[config.mk]
export PLATFORM = asap7
export DESIGN_NAME = supply_arbiter_2x1_flat
export DESIGN_NICKNAME = d
export VERILOG_FILES = /design/src/rtl/supply_arbiter_2x1_if.sv /design/src/rtl/supply_arbiter_2x1.sv /design/src/flat_wrapper.sv
export SDC_FILE = /design/constraint.sdc
export NUM_CORES = 1
export LEC_CHECK = 0
export BUFFER_PORTS_ARGS = -buffer_cell BUFx2_ASAP7_75t_R
export CAP_MARGIN = 20
export CORE_UTILIZATION = 45
export CORNER = TC
export CTS_CLUSTER_SIZE = 24
export DETAILED_ROUTE_END_ITERATION = 12
export PLACE_DENSITY_LB_ADDON = 0.08
export SYNTH_ARGS = -nofsm -noshare
export SYNTH_HDL_FRONTEND = slang
export SYNTH_SLANG_ARGS = --single-unit
[constraint.sdc]
# times in ps, capacitances in fF
create_clock -name clock -period 250 [get_ports clock]
set_input_delay 50 -clock clock [delete_from_list [all_inputs] [get_ports clock]]
set_output_delay 50 -clock clock [all_outputs]
set_load 0.5 [all_outputs]
[src/rtl/supply_arbiter_2x1_if.sv]
// Request/grant bundle between the irrigation requesters and the supply arbiter.
interface supply_arbiter_2x1_if;
    logic tick;
    logic req_a;
    logic req_b;
    logic grant_a;
    logic grant_b;
    logic selector;
    logic supply_enable;
    logic switching;

    // Requester / timebase side: drives requests and tick, observes grants.
    modport master (
        output tick, req_a, req_b,
        input  grant_a, grant_b, selector, supply_enable, switching
    );

    // Arbiter side.
    modport slave (
        input  tick, req_a, req_b,
        output grant_a, grant_b, selector, supply_enable, switching
    );
endinterface

[src/rtl/supply_arbiter_2x1.sv]
// Round-robin arbiter for the shared irrigation supply line. Grants have a
// maximum length (pre-empted only when the other side waits), and every change
// of owner passes through a break-before-make dead time.
module supply_arbiter_2x1 #(
    parameter int unsigned MAX_GRANT_TICKS = 4,
    parameter int unsigned DEAD_TICKS      = 2,
    parameter int unsigned COUNT_WIDTH     = 4
) (
    input logic                  clock,
    input logic                  reset,
    supply_arbiter_2x1_if.slave  bus
);

    typedef enum logic [1:0] {StIdle, StGrantA, StGrantB, StDead} state_e;

    localparam logic [COUNT_WIDTH-1:0] MaxCount  = COUNT_WIDTH'(MAX_GRANT_TICKS);
    localparam logic [COUNT_WIDTH-1:0] DeadCount = COUNT_WIDTH'(DEAD_TICKS);
    localparam logic [COUNT_WIDTH-1:0] CountOne  = COUNT_WIDTH'(1);

    state_e                  state_q, state_d;
    logic [COUNT_WIDTH-1:0]  count_q, count_d;
    logic                    last_a_q, last_a_d;   // 1: A owned last, 0: B owned last
    logic                    grant_a_q, grant_a_d;
    logic                    grant_b_q, grant_b_d;
    logic                    selector_q, selector_d;
    logic                    switching_q, switching_d;
    logic                    own_req, other_req;

    // Next-state and registered-output logic.
    always_comb begin
        state_d     = state_q;
        count_d     = count_q;
        last_a_d    = last_a_q;
        grant_a_d   = grant_a_q;
        grant_b_d   = grant_b_q;
        selector_d  = selector_q;
        switching_d = switching_q;
        own_req     = (state_q == StGrantA) ? bus.req_a : bus.req_b;
        other_req   = (state_q == StGrantA) ? bus.req_b : bus.req_a;

        unique case (state_q)
            StIdle: begin
                // On a tie, the side that did not own the supply last wins.
                if (bus.req_a && (!bus.req_b || !last_a_q)) begin
                    state_d    = StGrantA;
                    grant_a_d  = 1'b1;
                    selector_d = 1'b1;
                    last_a_d   = 1'b1;
                    count_d    = '0;
                end else if (bus.req_b) begin
                    state_d    = StGrantB;
                    grant_b_d  = 1'b1;
                    selector_d = 1'b0;
                    last_a_d   = 1'b0;
                    count_d    = '0;
                end
            end
            StGrantA, StGrantB: begin
                if (!own_req || (count_q == MaxCount && other_req)) begin
                    state_d     = StDead;
                    grant_a_d   = 1'b0;
                    grant_b_d   = 1'b0;
                    switching_d = 1'b1;
                    count_d     = '0;
                end else if (bus.tick && count_q < MaxCount) begin
                    count_d = count_q + CountOne;
                end
            end
            StDead: begin
                // Requests are ignored here; only the dead-time count matters.
                if (count_q == DeadCount) begin
                    state_d     = StIdle;
                    switching_d = 1'b0;
                    count_d     = '0;
                end else if (bus.tick) begin
                    count_d = count_q + CountOne;
                end
            end
            default: begin
                state_d = StIdle;
            end
        endcase
    end

    // State and output registers; reset clears everything immediately.
    always_ff @(posedge clock or posedge reset) begin
        if (reset) begin
            state_q     <= StIdle;
            count_q     <= '0;
            last_a_q    <= 1'b0;
            grant_a_q   <= 1'b0;
            grant_b_q   <= 1'b0;
            selector_q  <= 1'b0;
            switching_q <= 1'b0;
        end else begin
            state_q     <= state_d;
            count_q     <= count_d;
            last_a_q    <= last_a_d;
            grant_a_q   <= grant_a_d;
            grant_b_q   <= grant_b_d;
            selector_q  <= selector_d;
            switching_q <= switching_d;
        end
    end

    assign bus.grant_a       = grant_a_q;
    assign bus.grant_b       = grant_b_q;
    assign bus.selector      = selector_q;
    assign bus.switching     = switching_q;
    assign bus.supply_enable = grant_a_q | grant_b_q;

endmodule

[src/flat_wrapper.sv]
// flat-port wrapper written by rule: the top's interface ports become plain ports
module supply_arbiter_2x1_flat 
#(
    parameter int unsigned MAX_GRANT_TICKS = 4,
    parameter int unsigned DEAD_TICKS      = 2,
    parameter int unsigned COUNT_WIDTH     = 4
)
  (clock, reset, bus_tick, bus_req_a, bus_req_b, bus_grant_a, bus_grant_b, bus_selector, bus_supply_enable, bus_switching);
  supply_arbiter_2x1_if bus_i ();
  input logic clock;
  input logic reset;
  input wire logic [$bits(bus_i.tick)-1:0] bus_tick;
  input wire logic [$bits(bus_i.req_a)-1:0] bus_req_a;
  input wire logic [$bits(bus_i.req_b)-1:0] bus_req_b;
  output wire logic [$bits(bus_i.grant_a)-1:0] bus_grant_a;
  output wire logic [$bits(bus_i.grant_b)-1:0] bus_grant_b;
  output wire logic [$bits(bus_i.selector)-1:0] bus_selector;
  output wire logic [$bits(bus_i.supply_enable)-1:0] bus_supply_enable;
  output wire logic [$bits(bus_i.switching)-1:0] bus_switching;
  assign bus_i.tick = bus_tick;
  assign bus_i.req_a = bus_req_a;
  assign bus_i.req_b = bus_req_b;
  assign bus_grant_a = bus_i.grant_a;
  assign bus_grant_b = bus_i.grant_b;
  assign bus_selector = bus_i.selector;
  assign bus_supply_enable = bus_i.supply_enable;
  assign bus_switching = bus_i.switching;
  supply_arbiter_2x1 #(.MAX_GRANT_TICKS(MAX_GRANT_TICKS), .DEAD_TICKS(DEAD_TICKS), .COUNT_WIDTH(COUNT_WIDTH)) u_core (.clock(clock), .reset(reset), .bus(bus_i));
endmodule
Word-level counts from Yosys, hierarchy flattened
Cells that the tools add are included.
- flip-flop bits (word level): 10
- input port bits: 5
- output and inout port bits: 5
- logic and storage cells: 66
- add/sub/neg operators: 1
- $lt $le $gt $ge: 1
- equality and inequality tests: 13
- mux-type cells: 25
- bitwise gates (word level): 1
- reductions and logical operators: 19
- operators by type and width (cell ; number):
    $mux 4 ; 6
    $pmux 4 s3 ; 1
    $reduce_and 3->1 ; 4
    $mux 1 ; 10
    $mux 2 ; 4
    $ne 2x1->1 const B ; 3
    $ne 3x2->1 const B ; 2
    $pmux 1 s2 ; 3
    $pmux 2 s3 ; 1
    $reduce_bool 2->1 ; 3
    $add 4x1->4 const B ; 1
    $eq 2x2->1 const B ; 2
    $eq 4x2->1 const B ; 1
    $eq 4x3->1 const B ; 1
    $lt 4x3->1 const B ; 1
    $ne 2x2->1 const B ; 2
    $reduce_and 4->1 ; 1
    $logic_and 1x1->1 ; 3
    $logic_not 1->1 ; 3
    $ne 3x1->1 const B ; 1
    $eq 2x1->1 const B ; 1
    $logic_not 2->1 ; 1
    $logic_or 1x1->1 ; 2
    $reduce_and 2->1 ; 1
    2 further kinds ; 2

Logic depth before layout (Yosys ltp)
Gate-level depths: netlist (run 1).
- word-level depth: 6
- depth in mapped cells: 5
- depth with buffers taken out: 5

Worst setup path after synthesis (run 1)
OpenSTA, ideal clock, no wires.
- kind: reg-to-reg
- start point: register u_core.count_q[0]
- end point: register u_core.count_q[1]
- library setup time: 20.6 ps
- data arrival time: 247.3 ps
- required time: 229.4 ps
- slack: -17.9 ps
- cell stages (with the launch flop): 6
- path buffers: 0
- clock period less this slack: 267.9 ps
- path through: DFFASRHQNx1 > AND4x2 > AND3x4 > OA31x2 > AND5x1 > AO221x2
- word-level cells in the longest chain between the ends: 5
- ends and longest elaborated chain (item ; line ; RTL):
    from (decl) ; supply_arbiter_2x1.sv:21 ; logic [COUNT_WIDTH-1:0] count_q, count_d;
    from (signal assigned) ; supply_arbiter_2x1.sv:97 ; count_q <= count_d;
    parallel branches: the longest is 5 deep, another holds $add 4x1->4 ; n/a ;
Parallel ways; which one is timed is not known. The select of a mux whose other input is x is not followed.
A chain may end at the register's enable or synchronous reset.

Worst setup path after layout (run 1)
- start point: register u_core.state_q[1]
- end point: register u_core.count_q[1]
- word-level cells in the longest chain between the ends: 6
- ends and longest elaborated chain (item ; line ; RTL):
    from (decl) ; supply_arbiter_2x1.sv:20 ; state_e state_q, state_d;
    from (signal assigned) ; supply_arbiter_2x1.sv:88 ; state_q <= StIdle;
    from (signal assigned) ; supply_arbiter_2x1.sv:96 ; state_q <= state_d;
    $eq 2x1->1 ; supply_arbiter_2x1.sv:38, supply_arbiter_2x1.sv:39, supply_arbiter_2x1.sv:41 ;
    $mux 1 (on tied branches) ; supply_arbiter_2x1.sv:38, supply_arbiter_2x1.sv:39 ;
    $logic_not 1->1 or $logic_and 1x1->1 (tied branches) ; supply_arbiter_2x1.sv:59 ; if (!own_req || (count_q == MaxCount && other_req)) begin
    $logic_or 1x1->1 ; supply_arbiter_2x1.sv:59 ;
    $ne 3x1->1 (no line) or $mux 4 (tied branches) ; n/a ;
    $reduce_and 3->1 (no line) or $pmux 4 s3 (tied branches) ; n/a ;
Parallel ways exist; a longest one is shown, timed or not.

==> reports/results.md, run 1 <==
### Status
- complete, but fails checks — run status
- negative setup slack — failing checks

### Global route
- 322 um — first-pass GRT wire length
- 758 — vias in the first global route
- 5.738% — GRT Overall Usage
- 0 — remaining global-route overflow
- 11 — maximum number of pins on one net before global-route repair

### Timing
- 2.435 ps — post-route clock skew
- 100.0% — final critical-path share of the clock period
- 74.24% — worst-case headroom to the max-slew limit
- true — setup repair after global routing missed its margin
- 3999 MHz — peak clock frequency supported by timing
- 0 — final slew viol count
- 0 — number of hold violations in the final report
- -0.06645 ps — setup TNS after final layout
- -0.06645 ps — Final WS setup
- 1 — count of final setup violators
- 82.44 ps — transition time at the pin with the least slew margin
- 250.1 ps — min cycle time layout

### Clock network
- 10 — number of clock sinks
- done — CTS tree
- 0 — number of cells upsized or downsized after cts
- 38 ps — clock latency reported for the late side of the worst-skew pair
- 2 — clock tree buffer depth
- 0 — # hold bufs at CTS
- 19 ps — clock-pin slew of the registers on the worst-case setup and hold paths
- 1 — number of H-tree levels
- 3 — clock buffer count from CTS
- BUFx2_ASAP7_75t_R — root buffer cell

### Floorplanning
- 17 — Placement Rows
- 47.39% — initial cell density of the core
- 21.81 um2 — area of the core
- 6.792 um — die height
- 46.13 um2 — die area
- 6.792 um — floorplan die width
- 10 — number of top-level pins

### Detailed routing
- 0 — Residual DRC
- 2 — Detailed Routing Iterations Pass 1
- 189 um — wirelength, routed
- 1.268 um — post-detailed-route wirelength per cell
- 839 — Vias
- 5.631 — detailed-route vias per instance
- 0 — count of antenna-violating nets left after detailed routing
- 10 — DRC marker count from the first detailed-route iteration

### Logic synthesis
- 1 — total of warnings raised by yosys
- DFFASRHQNx1_ASAP7_75t_R — post-synth top area cell
- 10 — flop and latch count out of synthesis
- 36.67% — sequential-to-total area share from yosys stat
- DFFASRHQNx1_ASAP7_75t_R (37%), OAI21x1_ASAP7_75t_R (6.8%), INVx1_ASAP7_75t_R (5.1%) — cell types with the largest area share after synthesis
- 27 — Cell variety after synth
- 36.67% — share of Yosys cell area claimed by the top area cell type
- 74 — instance count of the mapped netlist
- 10.34 um2 — netlist area before placement
- 0.1397 um2 — mean instance size in the synthesized netlist

### Setup path
- flop — crit path launch type
- 273 ps — arrival time worst endpoint
- 273 ps — CP Data Required Time
- flop — crit end category
- 81 ps — CP peak stage delay
- u_core.state_q[1] — launch instance of the worst register-to-register path
- reg2reg — kind of critical path
- 6 — maximum fanout along the worst path
- u_core.state_q[1] — launching element of the worst setup path
- INVx1, AOI22x1, OAI21x1, AND5x1, AO221x2 — cell-by-cell trace of the critical path
- DFFASRHQNx1_ASAP7_75t_R — Slowest-stage cell, CP

### Power and ir drop
- 8.018 mV — Peak supply drop
- 310.4 uW — total design power
- 21550 nW/um2 — PwrDens
- 0.01071 uW — leakage power summed over all cells

### Final layout
- 122 — total number of nets in the final design
- 46.09% — fraction of final layout cells with drive strength greater than 1
- BUFx3_ASAP7_75t_R — most common library cell in the layout ignoring fill and taps
- 14.41 um2 — finished layout cell area
- 0 — number of antenna diodes
- BUFx3_ASAP7_75t_R (19), INVx1_ASAP7_75t_R (12), BUFx2_ASAP7_75t_R (12), DFFASRHQNx1_ASAP7_75t_R (10), TIEHIx1_ASAP7_75t_R (10) — most used cells in the layout excluding fill and tap cells
- 39.35% — layout overhead on the synthesized area

### Placement
- 9 — count of input and output buffers
- 160.1 um — Detail Placement HPWL
- -8.173 ps — worst slack, placed
- 13.95 um2 — standard cell area after detailed placement
- 0.4881 — Final Wtd Congestion

### Flow run
- 0 — Max Cap Viol

### Hold path
- in2async — worst min-delay path category

## power by group
part | internal, uW | switching [uW]
registers | 67.6 | 14.7
logic | 106 | 94.7
clock network | 12.4 | 14.7
## synthesized netlist by cell type (all sizes together)
cell	count
OA31	1
XNOR2	1
AOI211	1
AND4	3
OAI21	6
OR3	4
TIEHI	1
OR4	1
OA211	2
INV	12
DFFASRHQN	10
OR2	2
AO31	2
NOR2	1
OA21	2
AO21	5
OA221	1
AND5	1
AND3	3
AO221	2
AND2	4
NAND2	6
OA22	1
AOI22	1
AOI21	1
## per-layer routing
layer,track usage (%),vias up,wire (um)
M7,0,-,0
M4,1.811,6,14
M2,13.39,457,79
M1,-,338,-
M5,2.049,0,3
M3,10.91,38,92
M6,0,0,0
## cell type report
type,count,area (um2)
clock buffer,3,0.2187
multi-input combinational,51,5.978
timing repair buffer,29,2.464
fill,123,7.407
tap,34,0.9914
sequential,10,3.791
tie,10,0.4374
inverter,12,0.5249
## per-stage QoR
step / instances / utilization [%] / hold slack (ps)
finish: 149 / 66.04 / 26.25
global route: 149 / 66.04 / 27.53
CTS: 149 / 66.04 / 27.11
detailed placement: 144 / 63.97 / 62.21
global placement: 144 / 63.97 / 62.19
floorplan: 83 / - / 49.59
## sequential cells by signal, indices dropped and copies added, names as in the netlist
name,flops
u_core.bus.grant_b,1
u_core.count_q,4
u_core.bus.selector,1
u_core.bus.grant_a,1
u_core.bus.switching,1
u_core.state_q,2
## final timing paths
path / to / cells after the start / slack [ps]
min in group clock: u_core.count_q[3] / 4 / 50
setup / recovery: u_core.count_q[1] / 5 / -0.07
setup reg to reg: u_core.count_q[1] / 5 / -0.07
hold / removal: u_core.count_q[1] / 2 / 26
hold reg to reg: u_core.bus.grant_a / 1 / 61
max in group asynchronous: u_core.bus.selector / 2 / 203
## critical path, delay by kind of cell, from the launching register on
kind	cells	cell delay (ps)
and+or+nand+nor	1	44
buffers and inverters	1	33
DFF	1	81
AOI/OAI and AO/OA	3	76
## timing repair
action                     CTS  global route
setup endpoints to repair    5             3
setup buffers                2             0
pin swaps                    0             3
## cell families after synthesis
family / Yosys count / synth area share, %
AO/OA/AOI/OAI: 25 / 32.72
XOR/XNOR: 1 / 1.551
buffers and inverters: 12 / 5.078
flip-flops: 10 / 36.67
other: 1 / 0.4231
AND/OR/NAND/NOR: 25 / 23.55
Power figures use the tool's default switching activity.
==> run 2: changes to the inputs <==
Clock period 250 ps to 291 ps, I/O delays scaled along.
==> reports/results.md, run 2 (synthesized netlist as in run 1, its figures left out) <==
### Status
- complete, no violations — run status

### Detailed routing
- 30 — DRC marker count from the first detailed-route iteration, +20
- 774 — Vias, -7.7%
- 185 um — wirelength, routed, -2.1%
- 0 — Residual DRC, unchanged
- 0 — count of antenna-violating nets left after detailed routing, unchanged
- 5.908 — detailed-route vias per instance, +4.9%
- 2 — Detailed Routing Iterations Pass 1, unchanged
- 1.412 um — post-detailed-route wirelength per cell, +11%

### Placement
- 9 — count of input and output buffers, unchanged
- 146.3 um — Detail Placement HPWL, -8.6%
- 18.46 ps — worst slack, placed, +26.63 ps
- 0.4908 — Final Wtd Congestion, +0.55%

### Clock network
- BUFx2_ASAP7_75t_R — root buffer cell
- 19 ps — clock-pin slew of the registers on the worst-case setup and hold paths, about the same
- 3 — clock buffer count from CTS, unchanged
- 39 ps — clock latency reported for the late side of the worst-skew pair, about the same
- 0 — number of cells upsized or downsized after cts, unchanged
- 2 — clock tree buffer depth, unchanged
- 1 — number of H-tree levels, unchanged
- 0 — # hold bufs at CTS, unchanged
- done — CTS tree
- 10 — number of clock sinks, unchanged
- 0 — number of buffers inserted to repair setup after CTS, -2

### Floorplanning
- 17 — Placement Rows, unchanged
- 47.39% — initial cell density of the core, unchanged
- 6.792 um — die height, unchanged
- 6.792 um — floorplan die width, unchanged
- 10 — number of top-level pins, unchanged
- 46.13 um2 — die area, unchanged
- 21.81 um2 — area of the core, unchanged

### Global route
- 11 — maximum number of pins on one net before global-route repair, unchanged
- 0 — remaining global-route overflow, unchanged
- 766 — vias in the first global route, +1.1%
- 307 um — first-pass GRT wire length, -4.7%
- 5.541% — GRT Overall Usage, -0.20 points

### Timing
- 0 ps — setup TNS after final layout, +0.06645 ps
- false — setup repair after global routing missed its margin
- 84.54 ps — transition time at the pin with the least slew margin, +2.096 ps
- 0 — final slew viol count, unchanged
- 21.83 ps — Final WS setup, +21.90 ps
- 3715 MHz — peak clock frequency supported by timing, -7.1%
- 73.58% — worst-case headroom to the max-slew limit, -0.66 points
- 0 — number of hold violations in the final report, unchanged
- 0 — count of final setup violators, -1
- 92.50% — final critical-path share of the clock period, -7.5 points
- 2.353 ps — post-route clock skew, -0.08190 ps
- 269.2 ps — min cycle time layout, +19.10 ps

### Power and ir drop
- 18050 nW/um2 — PwrDens, -16%
- 0.008191 uW — leakage power summed over all cells, -23%
- 6.069 mV — Peak supply drop, -24%

### Setup path
- flop — crit path launch type
- flop — crit end category
- reg2reg — kind of critical path
- 6 — maximum fanout along the worst path, unchanged
- 293 ps — arrival time worst endpoint, +20 ps
- 315 ps — CP Data Required Time, +42 ps

### Hold path
- in2async — worst min-delay path category

### Final layout
- 23.56% — layout overhead on the synthesized area
- 0 — number of antenna diodes, unchanged
- 4 — number of flip-flops under the largest register name, unchanged
- INVx1_ASAP7_75t_R (12), BUFx2_ASAP7_75t_R (12), DFFASRHQNx1_ASAP7_75t_R (10), TIEHIx1_ASAP7_75t_R (10) — most used cells in the layout excluding fill and tap cells
- 104 — total number of nets in the final design, -15%
- u_core.count_q — Most flops, register
- u_core.count_q: 4 flops, u_core.state_q: 2 flops — largest registers
- 36.08% — fraction of final layout cells with drive strength greater than 1, -10 points

### Flow run
- 0 — Max Cap Viol, unchanged

-- run 2: cell types whose count changed in the layout (fill, tap and decap cells not counted) --
cell | before | now
BUFx3_ASAP7_75t_R | 19 | 2
BUFx6f_ASAP7_75t_R | 1 | 0
-- run 2: path summary, 6_finish.rpt --
path | from | to | slack (ps) | cells past startpoint
hold reg to reg | u_core.bus.grant_a | u_core.bus.grant_a | 62 | 1
hold / removal | reset | u_core.count_q[1] | 34 | 2
min in group clock | bus_tick | u_core.count_q[3] | 58 | 4
setup reg to reg | u_core.count_q[1] | u_core.count_q[1] | 22 | 5
max in group asynchronous | reset | u_core.bus.selector | 236 | 2
setup / recovery | u_core.count_q[1] | u_core.count_q[1] | 22 | 5
-- run 2: routing by layer --
layer	track usage [%]	routed length [um]	share of wire (%)	vias to the layer above
M7	0	0	0	-
M6	0	0	0	0
M5	2.927	7	3.8	0
M4	1.621	13	7.0	9
M3	11.13	91	49	28
M2	11.50	72	39	435
M1	-	-	-	302
-- run 2: report_power, final --
group	total [uW]	internal, uW	switching [uW]
Combinational	132	61.8	69.8
Sequential	75.3	58.1	17.2
Clock	23.7	10.6	13.1
Total	231	130	100
-- run 2: cell type report --
type                       instances  area (um2)
sequential                        10       3.791
tie                               10      0.4374
clock buffer                       3      0.2187
fill                             132       9.040
timing repair buffer              11      0.8311
tap                               34      0.9914
inverter                          12      0.5249
multi-input combinational         51       5.978
-- run 2: critical path, cell delays in order, from the launching register on --
cell                     delay, ps
DFFASRHQNx1_ASAP7_75t_R         74
AND4x2_ASAP7_75t_R              46
AND3x4_ASAP7_75t_R              35
OA31x2_ASAP7_75t_R              34
AND5x1_ASAP7_75t_R              41
AO221x2_ASAP7_75t_R             22
-- run 2: metrics by stage --
step	hold WS [ps]	utilization (%)	total power, uW	area (um2)	cells
6_report	34.47	58.56	230.5	12.77	131
5_1_grt	36.13	58.56	241.1	12.77	131
4_1_cts	35.32	58.56	231.7	12.77	131
3_5_place_dp	62.81	57.55	207.9	12.55	128
3_3_place_gp	61.77	57.55	206.9	12.55	128
2_1_floorplan	57.79	-	180.4	10.73	83
